<file path="src/rtl/decode_stage_pipe.sv">
// decode_stage_pipe: MIPS-subset decode with bypassed regfile, control decode and a handshaked ID/EX register
module decode_stage_pipe #(
  parameter int XLEN  = 32,
  parameter int NREGS = 32,
  parameter int CNT_W = 16
) (
  input  logic             clk,
  input  logic             rst,
  input  logic             in_valid,
  output logic             in_ready,
  input  logic [31:0]      instr,
  input  logic             flush,
  input  logic             wb_we,
  input  logic [4:0]       wb_addr,
  input  logic [XLEN-1:0]  wb_data,
  output logic             out_valid,
  input  logic             out_ready,
  output logic [XLEN-1:0]  ex_rs_data,
  output logic [XLEN-1:0]  ex_rt_data,
  output logic [XLEN-1:0]  ex_imm,
  output logic [4:0]       ex_dest,
  output logic [3:0]       ex_alu_ctrl,
  output logic [6:0]       ex_ctrl,
  output logic [CNT_W-1:0] stall_cnt
);
  localparam int AW = (NREGS > 1) ? $clog2(NREGS) : 1;
  localparam logic [5:0] NR = 6'(NREGS);
  logic [XLEN-1:0] rf [NREGS];
  logic [5:0] op, funct;
  logic [4:0] rs, rt, rd;
  logic is_r, is_lw, is_sw, is_beq, is_addi, f_ok, uses_rt, illegal, reg_write;
  logic rs_ok, rt_ok, wb_ok, adv, haz;
  logic [3:0] f_alu, alu;
  logic [4:0] dest;
  logic [XLEN-1:0] rs_val, rt_val;
  assign op    = instr[31:26];
  assign rs    = instr[25:21];
  assign rt    = instr[20:16];
  assign rd    = instr[15:11];
  assign funct = instr[5:0];
  assign rs_ok = rs != 5'd0 && {1'b0, rs} < NR;
  assign rt_ok = rt != 5'd0 && {1'b0, rt} < NR;
  assign wb_ok = wb_we && wb_addr != 5'd0 && {1'b0, wb_addr} < NR;
  // Operand read: out-of-range and r0 read as zero, a same-cycle write-back is forwarded
  always_comb begin
    rs_val = !rs_ok ? '0 : (wb_we && wb_addr == rs) ? wb_data : rf[rs[AW-1:0]];
    rt_val = !rt_ok ? '0 : (wb_we && wb_addr == rt) ? wb_data : rf[rt[AW-1:0]];
  end
  // Main and ALU control decode
  always_comb begin
    is_r      = op == 6'b000000;
    is_lw     = op == 6'b100011;
    is_sw     = op == 6'b101011;
    is_beq    = op == 6'b000100;
    is_addi   = op == 6'b001000;
    f_ok      = funct == 6'h20 || funct == 6'h22 || funct == 6'h24 || funct == 6'h25 || funct == 6'h2A;
    f_alu     = funct == 6'h20 ? 4'b0010 : funct == 6'h22 ? 4'b0110 : funct == 6'h25 ? 4'b0001 :
                funct == 6'h2A ? 4'b0111 : 4'b0000;
    alu       = is_r ? f_alu : is_beq ? 4'b0110 : (is_lw || is_sw || is_addi) ? 4'b0010 : 4'b0000;
    illegal   = !(is_r || is_lw || is_sw || is_beq || is_addi) || (is_r && !f_ok);
    reg_write = (is_r && f_ok) || is_lw || is_addi;
    dest      = is_r ? rd : (is_lw || is_addi) ? rt : 5'd0;
    uses_rt   = is_r || is_sw || is_beq;
  end
  // Handshake and load-use hazard against the load sitting in ID/EX
  always_comb begin
    adv      = out_ready || !out_valid;
    haz      = out_valid && ex_ctrl[4] && ex_dest != 5'd0 && (ex_dest == rs || (uses_rt && ex_dest == rt));
    in_ready = adv && !haz && !flush;
  end
  // Register file write port
  always_ff @(posedge clk or posedge rst) begin
    if (rst) for (int i = 0; i < NREGS; i++) rf[i] <= '0;
    else if (wb_ok) rf[wb_addr[AW-1:0]] <= wb_data;
  end
  // ID/EX register: flush beats bubble beats load; hold under backpressure
  always_ff @(posedge clk or posedge rst) begin
    if (rst) begin
      out_valid   <= 1'b0;
      ex_rs_data  <= '0;
      ex_rt_data  <= '0;
      ex_imm      <= '0;
      ex_dest     <= '0;
      ex_alu_ctrl <= '0;
      ex_ctrl     <= '0;
      stall_cnt   <= '0;
    end else if (flush) begin
      out_valid <= 1'b0;
    end else if (adv && haz) begin
      out_valid <= 1'b0;
      if (stall_cnt != '1) stall_cnt <= stall_cnt + 1'b1;
    end else if (adv && in_valid) begin
      out_valid   <= 1'b1;
      ex_rs_data  <= rs_val;
      ex_rt_data  <= rt_val;
      ex_imm      <= XLEN'($signed(instr[15:0]));
      ex_dest     <= dest;
      ex_alu_ctrl <= alu;
      ex_ctrl     <= {is_beq, is_lw, is_lw, is_sw, reg_write, is_lw || is_sw || is_addi, illegal};
    end else if (adv) begin
      out_valid <= 1'b0;
    end
  end
endmodule

</file>
<file path="config.mk">
export PLATFORM = asap7
export DESIGN_NAME = decode_stage_pipe
export DESIGN_NICKNAME = d
export VERILOG_FILES = /design/src/rtl/decode_stage_pipe.sv
export SDC_FILE = /design/constraint.sdc
export NUM_CORES = 2
export LEC_CHECK = 0
export ABC_AREA = 1
export CORE_MARGIN = 1
export CORE_UTILIZATION = 35
export CORNER = TC
export DETAILED_ROUTE_END_ITERATION = 8
export DONT_BUFFER_PORTS = 1
export PLACE_DENSITY = 0.49
export SLEW_MARGIN = 5
export SYNTH_ARGS = -nofsm -noshare
export SYNTH_HDL_FRONTEND = slang
export SYNTH_SLANG_ARGS = --single-unit
</file>
<file path="constraint.sdc">
# times in ps, capacitances in fF
create_clock -name clk -period 4070 [get_ports clk]
set_input_delay 814 -clock clk [delete_from_list [all_inputs] [get_ports clk]]
set_output_delay 814 -clock clk [all_outputs]
set_load 3 [all_outputs]
</file>
<file path="asap7_excerpts/config.mk">
# Excerpt of asap7/config.mk
# A value set with ?= is a default, which the design's own settings replace.
export DONT_USE_CELLS          = *x1p*_ASAP7* *xp*_ASAP7*
export DONT_USE_CELLS          += SDF* ICG*
export MIN_ROUTING_LAYER       ?= M2
export MIN_CLK_ROUTING_LAYER   ?= M4
export MAX_ROUTING_LAYER       ?= M7
</file>
<file path="asap7_excerpts/tech.lef">
# Excerpt of asap7/lef/asap7_tech_1x_201209.lef
LAYER M1
  TYPE ROUTING ;
  DIRECTION VERTICAL ;
  PITCH 0.036 ;
  WIDTH 0.018 ;
END M1
LAYER M2
  TYPE ROUTING ;
  DIRECTION HORIZONTAL ;
  WIDTH 0.018 ;
  PITCH 0.045 0.036 ;
END M2
LAYER M3
  TYPE ROUTING ;
  DIRECTION VERTICAL ;
  PITCH 0.036 ;
  WIDTH 0.018 ;
END M3
LAYER M4
  TYPE ROUTING ;
  DIRECTION HORIZONTAL ;
  PITCH 0.048 ;
  WIDTH 0.024 ;
END M4
LAYER M5
  TYPE ROUTING ;
  DIRECTION VERTICAL ;
  PITCH 0.048 ;
  WIDTH 0.024 ;
END M5
LAYER M6
  TYPE ROUTING ;
  DIRECTION HORIZONTAL ;
  PITCH 0.064 ;
  WIDTH 0.032 ;
END M6
LAYER M7
  TYPE ROUTING ;
  DIRECTION VERTICAL ;
  PITCH 0.064 ;
  WIDTH 0.032 ;
  TYPE ROUTING ;
  DIRECTION VERTICAL ;
END M7
# Excerpt of asap7/lef/asap7sc7p5t_28_R_1x_220121a.lef
SITE asap7sc7p5t
  CLASS CORE ;
  SIZE 0.054 BY 0.270 ;
END asap7sc7p5t
</file>
<file path="asap7_excerpts/setRC.tcl">
# Excerpt of asap7/setRC.tcl
# Resistance in kohm and capacitance in fF, per um of wire. Final timing uses extracted values instead.
set_layer_rc -layer M2 -resistance 4.62311E-02 -capacitance 1.84542E-01
set_layer_rc -layer M3 -resistance 3.63251E-02 -capacitance 1.53955E-01
set_layer_rc -layer M4 -resistance 2.03083E-02 -capacitance 1.89434E-01
set_layer_rc -layer M5 -resistance 1.93005E-02 -capacitance 1.71593E-01
set_layer_rc -layer M6 -resistance 1.18619E-02 -capacitance 1.76146E-01
set_layer_rc -layer M7 -resistance 1.25311E-02 -capacitance 1.47030E-01
set_wire_rc -signal -resistance 3.23151E-02 -capacitance 1.73323E-01
set_wire_rc -clock -resistance 5.13971E-02 -capacitance 1.44549E-01
</file>
<file path="asap7_excerpts/cells.lib">
/* Excerpt of the cell library that the flow read, with its values unchanged. Cells: for some kinds
   of gate, the type with the most total area after synthesis. It also covers part of the worst
   setup path after layout. Delay tables are given for some arcs of that path, cut to the rows and
   columns near its slews and loads. All files have the units and conditions of the first.
   Everything else is left out. */
/* asap7/lib/NLDM/asap7sc7p5t_AO_RVT_TT_nldm_211120.lib.gz */
library (asap7sc7p5t_AO_RVT_TT_nldm_211120) {
  delay_model : table_lookup;
  capacitive_load_unit (1,ff);
  leakage_power_unit : "1pW";
  time_unit : "1ps";
  voltage_unit : "1V";
  nom_temperature : 25;
  nom_voltage : 0.7;
  operating_conditions (PVT_0P7V_25C) {
    process : 1;
    temperature : 25;
    voltage : 0.7;
  }
  lu_table_template (delay_template_7x7_x1) {
    variable_1 : input_net_transition;
    variable_2 : total_output_net_capacitance;
  }
  cell (AOI21x1_ASAP7_75t_R) {
    area : 0.11664;
    pin (Y) {
      direction : output;
      function : "(!A1 * !B) + (!A2 * !B)";
      timing () {
        related_pin : "A2";
        timing_sense : negative_unate;
        timing_type : combinational;
        cell_rise (delay_template_7x7_x1) {
          index_1 ("10, 20, 40");
          index_2 ("5.76, 11.52");
          values ( \
            "31.2791, 53.5571", \
            "33.9947, 56.2696", \
            "39.3208, 61.6117" \
          );
        }
      }
    }
    pin (A1) {
      direction : input;
      capacitance : 1.11252;
      rise_capacitance : 1.09883;
      fall_capacitance : 1.11252;
    }
    pin (A2) {
      direction : input;
      capacitance : 0.963289;
      rise_capacitance : 0.963289;
      fall_capacitance : 0.962465;
    }
    pin (B) {
      direction : input;
      capacitance : 1.13437;
      rise_capacitance : 1.13437;
      fall_capacitance : 1.1324;
    }
  }
}
/* asap7/lib/NLDM/asap7sc7p5t_OA_RVT_TT_nldm_211120.lib.gz */
library (asap7sc7p5t_OA_RVT_TT_nldm_211120) {
  lu_table_template (delay_template_7x7_x1) {
    variable_1 : input_net_transition;
    variable_2 : total_output_net_capacitance;
  }
  cell (OAI21x1_ASAP7_75t_R) {
    area : 0.11664;
    leakage_power () {
      value : 140.085;
    }
    pin (Y) {
      direction : output;
      function : "(!A1 * !A2) + (!B)";
      timing () {
        related_pin : "A2";
        timing_sense : negative_unate;
        timing_type : combinational;
        cell_fall (delay_template_7x7_x1) {
          index_1 ("20, 40");
          index_2 ("1.44, 2.88");
          values ( \
            "13.4981, 17.8524", \
            "16.9359, 21.9755" \
          );
        }
      }
    }
    pin (A1) {
      direction : input;
      capacitance : 1.1124;
      rise_capacitance : 1.1124;
      fall_capacitance : 1.09705;
    }
    pin (A2) {
      direction : input;
      capacitance : 0.952497;
      rise_capacitance : 0.952497;
      fall_capacitance : 0.952422;
    }
    pin (B) {
      direction : input;
      capacitance : 1.25069;
      rise_capacitance : 1.24855;
      fall_capacitance : 1.25069;
    }
  }
}
/* asap7/lib/NLDM/asap7sc7p5t_SEQ_RVT_TT_nldm_220123.lib */
library (asap7sc7p5t_SEQ_RVT_TT_nldm_220123) {
  cell (DFFASRHQNx1_ASAP7_75t_R) {
    area : 0.37908;
    leakage_power () {
      value : 288.555;
    }
    pin (QN) {
      direction : output;
      function : "IQN";
    }
    pin (CLK) {
      direction : input;
      capacitance : 0.462899;
      rise_capacitance : 0.462899;
      fall_capacitance : 0.461096;
    }
    pin (D) {
      direction : input;
      capacitance : 0.561679;
      rise_capacitance : 0.561679;
      fall_capacitance : 0.558755;
    }
    pin (RESETN) {
      direction : input;
      capacitance : 0.73979;
      rise_capacitance : 0.73979;
      fall_capacitance : 0.737324;
    }
    pin (SETN) {
      direction : input;
      capacitance : 1.07945;
      rise_capacitance : 1.07724;
      fall_capacitance : 1.07945;
    }
    ff (IQN,IQNN) {
      clear : "!SETN";
      clocked_on : "CLK";
      next_state : "!D";
      preset : "!RESETN";
    }
  }
}
/* asap7/lib/NLDM/asap7sc7p5t_SIMPLE_RVT_TT_nldm_211120.lib.gz */
library (asap7sc7p5t_SIMPLE_RVT_TT_nldm_211120) {
  lu_table_template (delay_template_7x7_x1) {
    variable_1 : input_net_transition;
    variable_2 : total_output_net_capacitance;
  }
  cell (NAND2x1_ASAP7_75t_R) {
    area : 0.08748;
    pin (Y) {
      direction : output;
      function : "(!A) + (!B)";
      timing () {
        related_pin : "A";
        timing_sense : negative_unate;
        timing_type : combinational;
        cell_rise (delay_template_7x7_x1) {
          index_1 ("10, 20");
          index_2 ("0.72, 1.44, 2.88");
          values ( \
            "12.0925, 15.154, 20.9162", \
            "15.7507, 18.7545, 24.5881" \
          );
        }
      }
    }
    pin (A) {
      direction : input;
      capacitance : 0.990183;
      rise_capacitance : 0.990183;
      fall_capacitance : 0.953971;
    }
    pin (B) {
      direction : input;
      capacitance : 0.990331;
      rise_capacitance : 0.988843;
      fall_capacitance : 0.990331;
    }
  }
  cell (NOR2x1_ASAP7_75t_R) {
    area : 0.08748;
    leakage_power () {
      value : 82.0628;
    }
    pin (Y) {
      direction : output;
      function : "(!A * !B)";
      timing () {
        related_pin : "B";
        timing_sense : negative_unate;
        timing_type : combinational;
        cell_fall (delay_template_7x7_x1) {
          index_1 ("5, 10, 20");
          index_2 ("0.72, 1.44, 2.88");
          values ( \
            "7.43746, 9.9339, 14.7059", \
            "9.06089, 11.5417, 16.4448", \
            "11.6821, 14.8341, 19.867" \
          );
        }
      }
    }
    pin (A) {
      direction : input;
      capacitance : 1.00136;
      rise_capacitance : 0.963743;
      fall_capacitance : 1.00136;
    }
    pin (B) {
      direction : input;
      capacitance : 1.01718;
      rise_capacitance : 1.01718;
      fall_capacitance : 1.01471;
    }
  }
}
</file>
Yosys cells after proc, flatten, opt, wreduce, memory -nomap -nowiden --
Cells that the tools add are included. W data, S select, Z words.
Storage, ports and cells: bits in latches 0, bits of input ports 75, ROM bits 0, register bits 1137, memories kept 0, word-level logic and storage cells 135, bits in writable memories 0
Operators by class: muxes and demuxes 26, eq/ne operators 14, multiply operators 0, reductions and logical operators 45, bitwise gates (word level) 5, add/subtract/negate cells 1, $lt $le $gt $ge 4, div/mod/pow operators 0, shift-type cells 0
Operators with widths (number):
- $bwmux W1024 | 1
- $bmux W32 S5 | 2
- $mux W32 | 9
- $demux W32 S5 | 1
- $eq A6 B6 Y1 const B | 7
- $eq A5 B5 Y1 | 4
- $reduce_bool A5 Y1 | 4
- $ge A6 B6 Y1 const B | 3
- $logic_or A1 B1 Y1 | 18
- $mux W3 | 6
- $not A5 Y6 | 3
- $add A16 B1 Y16 const B | 1
- $ne A16 B16 Y1 const B | 1
- $logic_and A1 B1 Y1 | 14
- $mux W5 | 2
- $eq A6 B3 Y1 const B | 1
- $eq A6 B4 Y1 const B | 1
- $logic_not A6 Y1 | 1
- $lt A6 B1 Y1 const B | 1
- $reduce_and A3 Y1 | 2
- $logic_not A1 Y1 | 5
- $mux W1 | 4
- $reduce_bool A4 Y1 | 1
- $mux W2 | 1
- $not A1 Y1 | 2

Longest topological paths before layout --
word-level depth 9, mapped depth 12

Worst setup path after synthesis --
No wires, ideal clock.
path kind input-to-output, from input port instr[23], to output port in_ready, required time 3256.0 ps, data arrival time 955.4 ps, cell stages on the path 6, setup slack 2300.6 ps, path buffers 1, cell sequence BUFx3 > XNOR2x2 > NOR2x1 > NAND3x1 > OAI21x1 > AOI21x1
Between the ends: cells in the longest elaborated chain, start to end 6
RTL lines:
- start, declared | RTL line 11 | input logic [31:0] instr,
- $eq A5 B5 Y1 | RTL line 68 | haz = out_valid && ex_ctrl[4] && ex_dest != 5'd0 && (ex_dest == rs || (uses_rt && ex_dest == rt));
- $logic_or A1 B1 Y1 | RTL line 68
- $logic_and A1 B1 Y1 | RTL line 68
- $logic_not A1 Y1 | RTL line 69 | in_ready = adv && !haz && !flush;
- $logic_and A1 B1 Y1 (2 in series) | RTL line 69
- end, declared | RTL line 10 | output logic in_ready,
No other way between the ends.

Worst setup path in the final report --
from input port instr[31], to output port in_ready
Between the ends: cells in the longest elaborated chain, start to end 9, elaborated cells on any way between the ends 11
RTL lines:
- $eq A6 B6 Y1 or $logic_not A6 Y1 (tied branches) | RTL line 53, 51
- $logic_or A1 B1 Y1 | RTL line 63 | uses_rt = is_r || is_sw || is_beq;
- $logic_or A1 B1 Y1 * | RTL line 63
- $logic_and A1 B1 Y1 * | RTL line 68
- $logic_or A1 B1 Y1 * | RTL line 68
- $logic_and A1 B1 Y1 * | RTL line 68
- $logic_not A1 Y1 * | RTL line 69
- $logic_and A1 B1 Y1 * (2 in series) | RTL line 69
Every way passes the cells marked *; elsewhere a longest branch is shown, timed or not.

Use of the excerpt's cells after synthesis --
Cells by type:
- DFFASRHQNx1 | number 1103, area of all instances 418.125 µm²
- NOR2x1 | number 1345, area of all instances 117.661 µm²
- OAI21x1 | number 939, area of all instances 109.525 µm²
- NAND2x1 | number 870, area of all instances 76.108 µm²
- AOI21x1 | number 628, area of all instances 73.250 µm²
- types not in the excerpt (33) | number 3902, area of all instances 313.251 µm²
- all cells | number 8787, area of all instances 1107.920 µm²

Cell delays on the worst setup path of the routed design --
Extracted parasitics: loads include the wires, and delays are computed at the effective capacitance, not at the whole load.
Launch: path kind input-to-output, arrival at the input port 814.0 ps
Arcs:
- NOR2x1 | pins A to Y, edges rise to fall, wire delay to the input 0.1 ps, input slew 0.3 ps, load 1.83 fF, arc delay 11.0 ps, output arrival 825.0 ps
- NAND2x1 | pins A to Y, edges fall to rise, wire delay to the input 0.1 ps, input slew 17.4 ps, load 1.19 fF, arc delay 16.7 ps, output arrival 841.9 ps
- NOR2x1 | pins B to Y, edges rise to fall, wire delay to the input 0.1 ps, input slew 18.5 ps, load 2.59 fF, arc delay 18.2 ps, output arrival 860.2 ps
- INVx1 | pins A to Y, edges fall to rise, wire delay to the input 0.3 ps, input slew 23.0 ps, load 1.27 fF, arc delay 15.1 ps, output arrival 875.6 ps
- AND2x2 | pins B to Y, edges rise to rise, wire delay to the input 0.1 ps, input slew 17.3 ps, load 3.62 fF, arc delay 28.2 ps, output arrival 904.0 ps
- OAI21x1 | pins A2 to Y, edges rise to fall, wire delay to the input 0.5 ps, input slew 21.8 ps, load 2.52 fF, arc delay 17.0 ps, output arrival 921.6 ps
- AOI21x1 | pins A2 to Y, edges fall to rise, wire delay to the input 0.1 ps, input slew 23.8 ps, load 8.36 fF, arc delay 44.6 ps, output arrival 966.3 ps
End of the path: data arrival time 967.3 ps, required time 3256.0 ps, setup slack 2288.7 ps

==> flow_summary_export.csv <==
group,metric,value,unit
run_status,status,"finished with violations",
run_status,violations,"slew limit",
floorplanning,die_w,58.26,um
drt,wl,37.69,mm
critical_path,cp.required,3256,ps
power,seqPwrFrac,0.371,
power,power_density,855.3,nW/um2
critical_path,cpMostUsedCell,"NOR2x1",
cts,post_cts_resize_count,0,
drt,wl_per_cell,3.749,um
cts,hold_buffers,0,
cts,cts_max_path_buffers,3,
power,switching_share,0.3466,
global_routing,grt_pass1_vias,69770,
global_routing,overflow,0,
finish,fin_nets,9447,
critical_path,max_stage_delay,45,ps
floorplanning,io_pins,205,
power,irDropWorstVdd,0.0004185,V
synth,ys_ff_latch,1103,
sta,relSlewSlack,-1.105,
global_routing,grt_usage,0.1293,
sta,finalCritPeriodShare,0.4377,
finish,multi_input_area,588.3,um2
finish,seq_area,418.1,um2
finish,antenna_cells,0,
floorplanning,die_h,58.26,um
finish,fin_area,1182,um2
place,dpl_cell_area,1139,um2
synth,synth_area,1108,um2
power,clkPwrFrac,0.331,
floorplanning,start_util,0.3509,
place,routabilityCongestion,0.5746,
critical_path,worstPathMaxFanout,4,
finish,fill_cells,15610,
sta,rsz0062_at_grt,"no",
cts,cts_tree,"built",
place,io_buffers,0,
power,p_sw,0.3503,mW
synth,yosysTopAreaCellShare,0.3774,
floorplanning,core_area,3157,um2
synth,synth_compound_area_frac,0.3022,
critical_path,critical_path.cell_chain,"NOR2x1 -> NAND2x1 -> NOR2x1 -> INVx1 -> AND2x2 -> OAI21x1 -> AOI21x1",
critical_path,path_buf_inv,1,
sta,finalHoldViolations,0,
critical_path,end_kind,"primary output",
power,comb_power_share,0.297,
synth,syn_avg_cell_area,0.1261,um2
cts,cts_setup_buffers,0,
sta,period_needed,1781,ps
cts,h-tree-depth,3,
synth,synth_comb_area_leader,"compound AO/OA/AOI/OAI gates",
sta,finalSetupViolCount,0,
synth,ys_seq_area_frac,0.3774,
critical_path,start_kind,"input port",
drt,ant_nets,0,
floorplanning,die_area,3394,um2
place,dp_hpwl,21.25,mm
synth,synth-xor-area-share,0.004922,
global_routing,grt_pass1_wl,51.46,mm
finish,drive_above_1_share,0.1014,
min_path,hp-class,"flop to flop",
critical_path,worstPathArrival,967,ps
power,p_leak,786.9,nW
sta,finClkSkew,11.96,ps
global_routing,grt_max_degree,160,
drt,viasPerCell,8.356,
synth,synthCells,8787,
drt,drc,0,
critical_path,path_delay_family,"simple AND/OR/NAND/NOR gates",
critical_path,slowest_stage,"AOI21x1",
finish,area_growth,6.661,%
sta,fmax,561.4,MHz
sta,tightest_slew,673.7,ps
drt,drtIter0Drc,1655,
floorplanning,rows,208,
cts,cts_inserted_buffers,71,
flow_run,max-cap-violations,0,
drt,dr.pass1.iters,6,
critical_path,crit_type,"input port to primary output",
synth,synth_top_area_cell,"DFFASRHQNx1",
cts,clock-sinks,1103,
synth,yosys.area_share.simple,0.2239,
synth,synthTopCellsByArea,"DFFASRHQNx1 38%, NOR2x1 11%, OAI21x1 9.9%",
sta,slew_violations,184,
sta,setup_tns,0,ps
drt,num_vias,84000,
synth,synthAdderAreaFrac,0,
cts,clk_pin_slew,14,ps
synth,synth.distinct_cells,38,
cts,clock_latency,109,ps
synth,yosys_warnings,1,
cts,cts_root_buf,"BUFx16f",
power,p_int,0.6596,mW
## flip-flops by register name, summed over array words and instances (netlist names)
name and count:
stall_cnt 16, ex_dest 5, rf 992, ex_rs_data 32, out_valid 1, ex_alu_ctrl 3, ex_ctrl 6, ex_rt_data 32
ex_imm 16
## worst paths after layout
path                                  to          start  cells past startpoint  slack (ps)
hold reg to reg            stall_cnt[15]  stall_cnt[15]                      1          55
setup reg to reg              ex_imm[10]     ex_dest[2]                      9        3541
hold / removal             stall_cnt[15]  stall_cnt[15]                      1          55
min in group asynchronous        rf[264]            rst                      1         719
setup / recovery                in_ready      instr[31]                      7        2289
max in group asynchronous        rf[344]            rst                      5        2835
## power groups by stage
stage	clock [mW]	combinational, mW	sequential, mW
2_1_floorplan	0	0.264	0.390
3_3_place_gp	0	0.294	0.381
3_5_place_dp	0	0.296	0.381
4_1_cts	0.337	0.297	0.375
5_1_grt	0.347	0.315	0.379
6_report	0.335	0.300	0.375
## worst reg2reg max path, stage by stage, from the launching register on
cell	delay [ps]
DFFASRHQNx1	72
XNOR2x2	45
NOR2x1	16
NAND3x1	14
OAI21x1	21
AOI21x1	35
NAND2x2	103
BUFx3	122
NOR2x1	50
AOI21x1	20
## final cells by class
cell class,instances,share of cell area
sequential,1103,0.3538
timing repair buffer,174,0.02186
tie,1104,0.04086
clock inverter,20,0.001851
inverter,989,0.03706
clock buffer,108,0.03125
tap,626,0.01545
multi-input combinational,5929,0.4978
## metrics by stage
step	hold slack (ps)	instances	setup slack (ps)	total power, mW	util
floorplan	53.54	9889	154.7	0.6540	-
global placement	56.20	9916	2284	0.6746	0.3607
detailed placement	55.87	9917	2285	0.6766	0.3608
CTS	55.65	10050	2285	1.009	0.3732
global route	56.63	10050	2282	1.041	0.3743
finish	54.99	10050	2289	1.011	0.3743
## routing by layer
layer | part of all wire | track usage | vias up | wire length, um
M1 | - | - | 28210 | -
M2 | 0.37 | 0.3022 | 50060 | 14110
M3 | 0.49 | 0.2655 | 5411 | 18340
M4 | 0.12 | 0.04903 | 312 | 4681
M5 | 0.015 | 0.01380 | 6 | 550
M6 | 0.00019 | 0 | 2 | 7
M7 | 0.000080 | 0 | - | 3
## placed cells by master, fill, tap and decap left out, types with 25 or more instances in the layout
master	count
BUFx3	112
NAND2x1	870
AO21x1	1193
BUFx24	95
BUFx6f	34
OAI21x1	939
OR3x1	25
OA21x2	277
AOI21x1	628
AND3x1	67
TIEHIx1	1103
INVx1	971
NOR2x1	1345
NAND3x1	85
AND2x2	302
AOI22x1	35
DFFASRHQNx1	1103
AOI211x1	66
## kinds of logic after synthesis
logic type                count (synthesis)
xor gates and xnor gates                 34
and+or+nand+nor                        2738
AOI/OAI and AO/OA                      3157
DFF                                    1103
buffers and inverters                  1753
other                                     2
## cell usage after synthesis, drive strengths merged
library cell / instances
OR2: 9
AND4: 2
AO21: 1193
OAI21: 939
OA22: 5
BUF: 764
TIEHI: 1
OR4: 1
OR3: 25
NOR3: 21
XOR2: 21
AND2: 302
AND3: 67
AOI21: 628
OAI22: 14
INV: 989
NOR2: 1346
TIELO: 1
AOI22: 35
AND5: 1
NAND3: 86
AOI211: 66
XNOR2: 13
NAND2: 877
DFFASRHQN: 1103
OR5: 1
OA21: 277
Power figures use the tool's default switching activity.
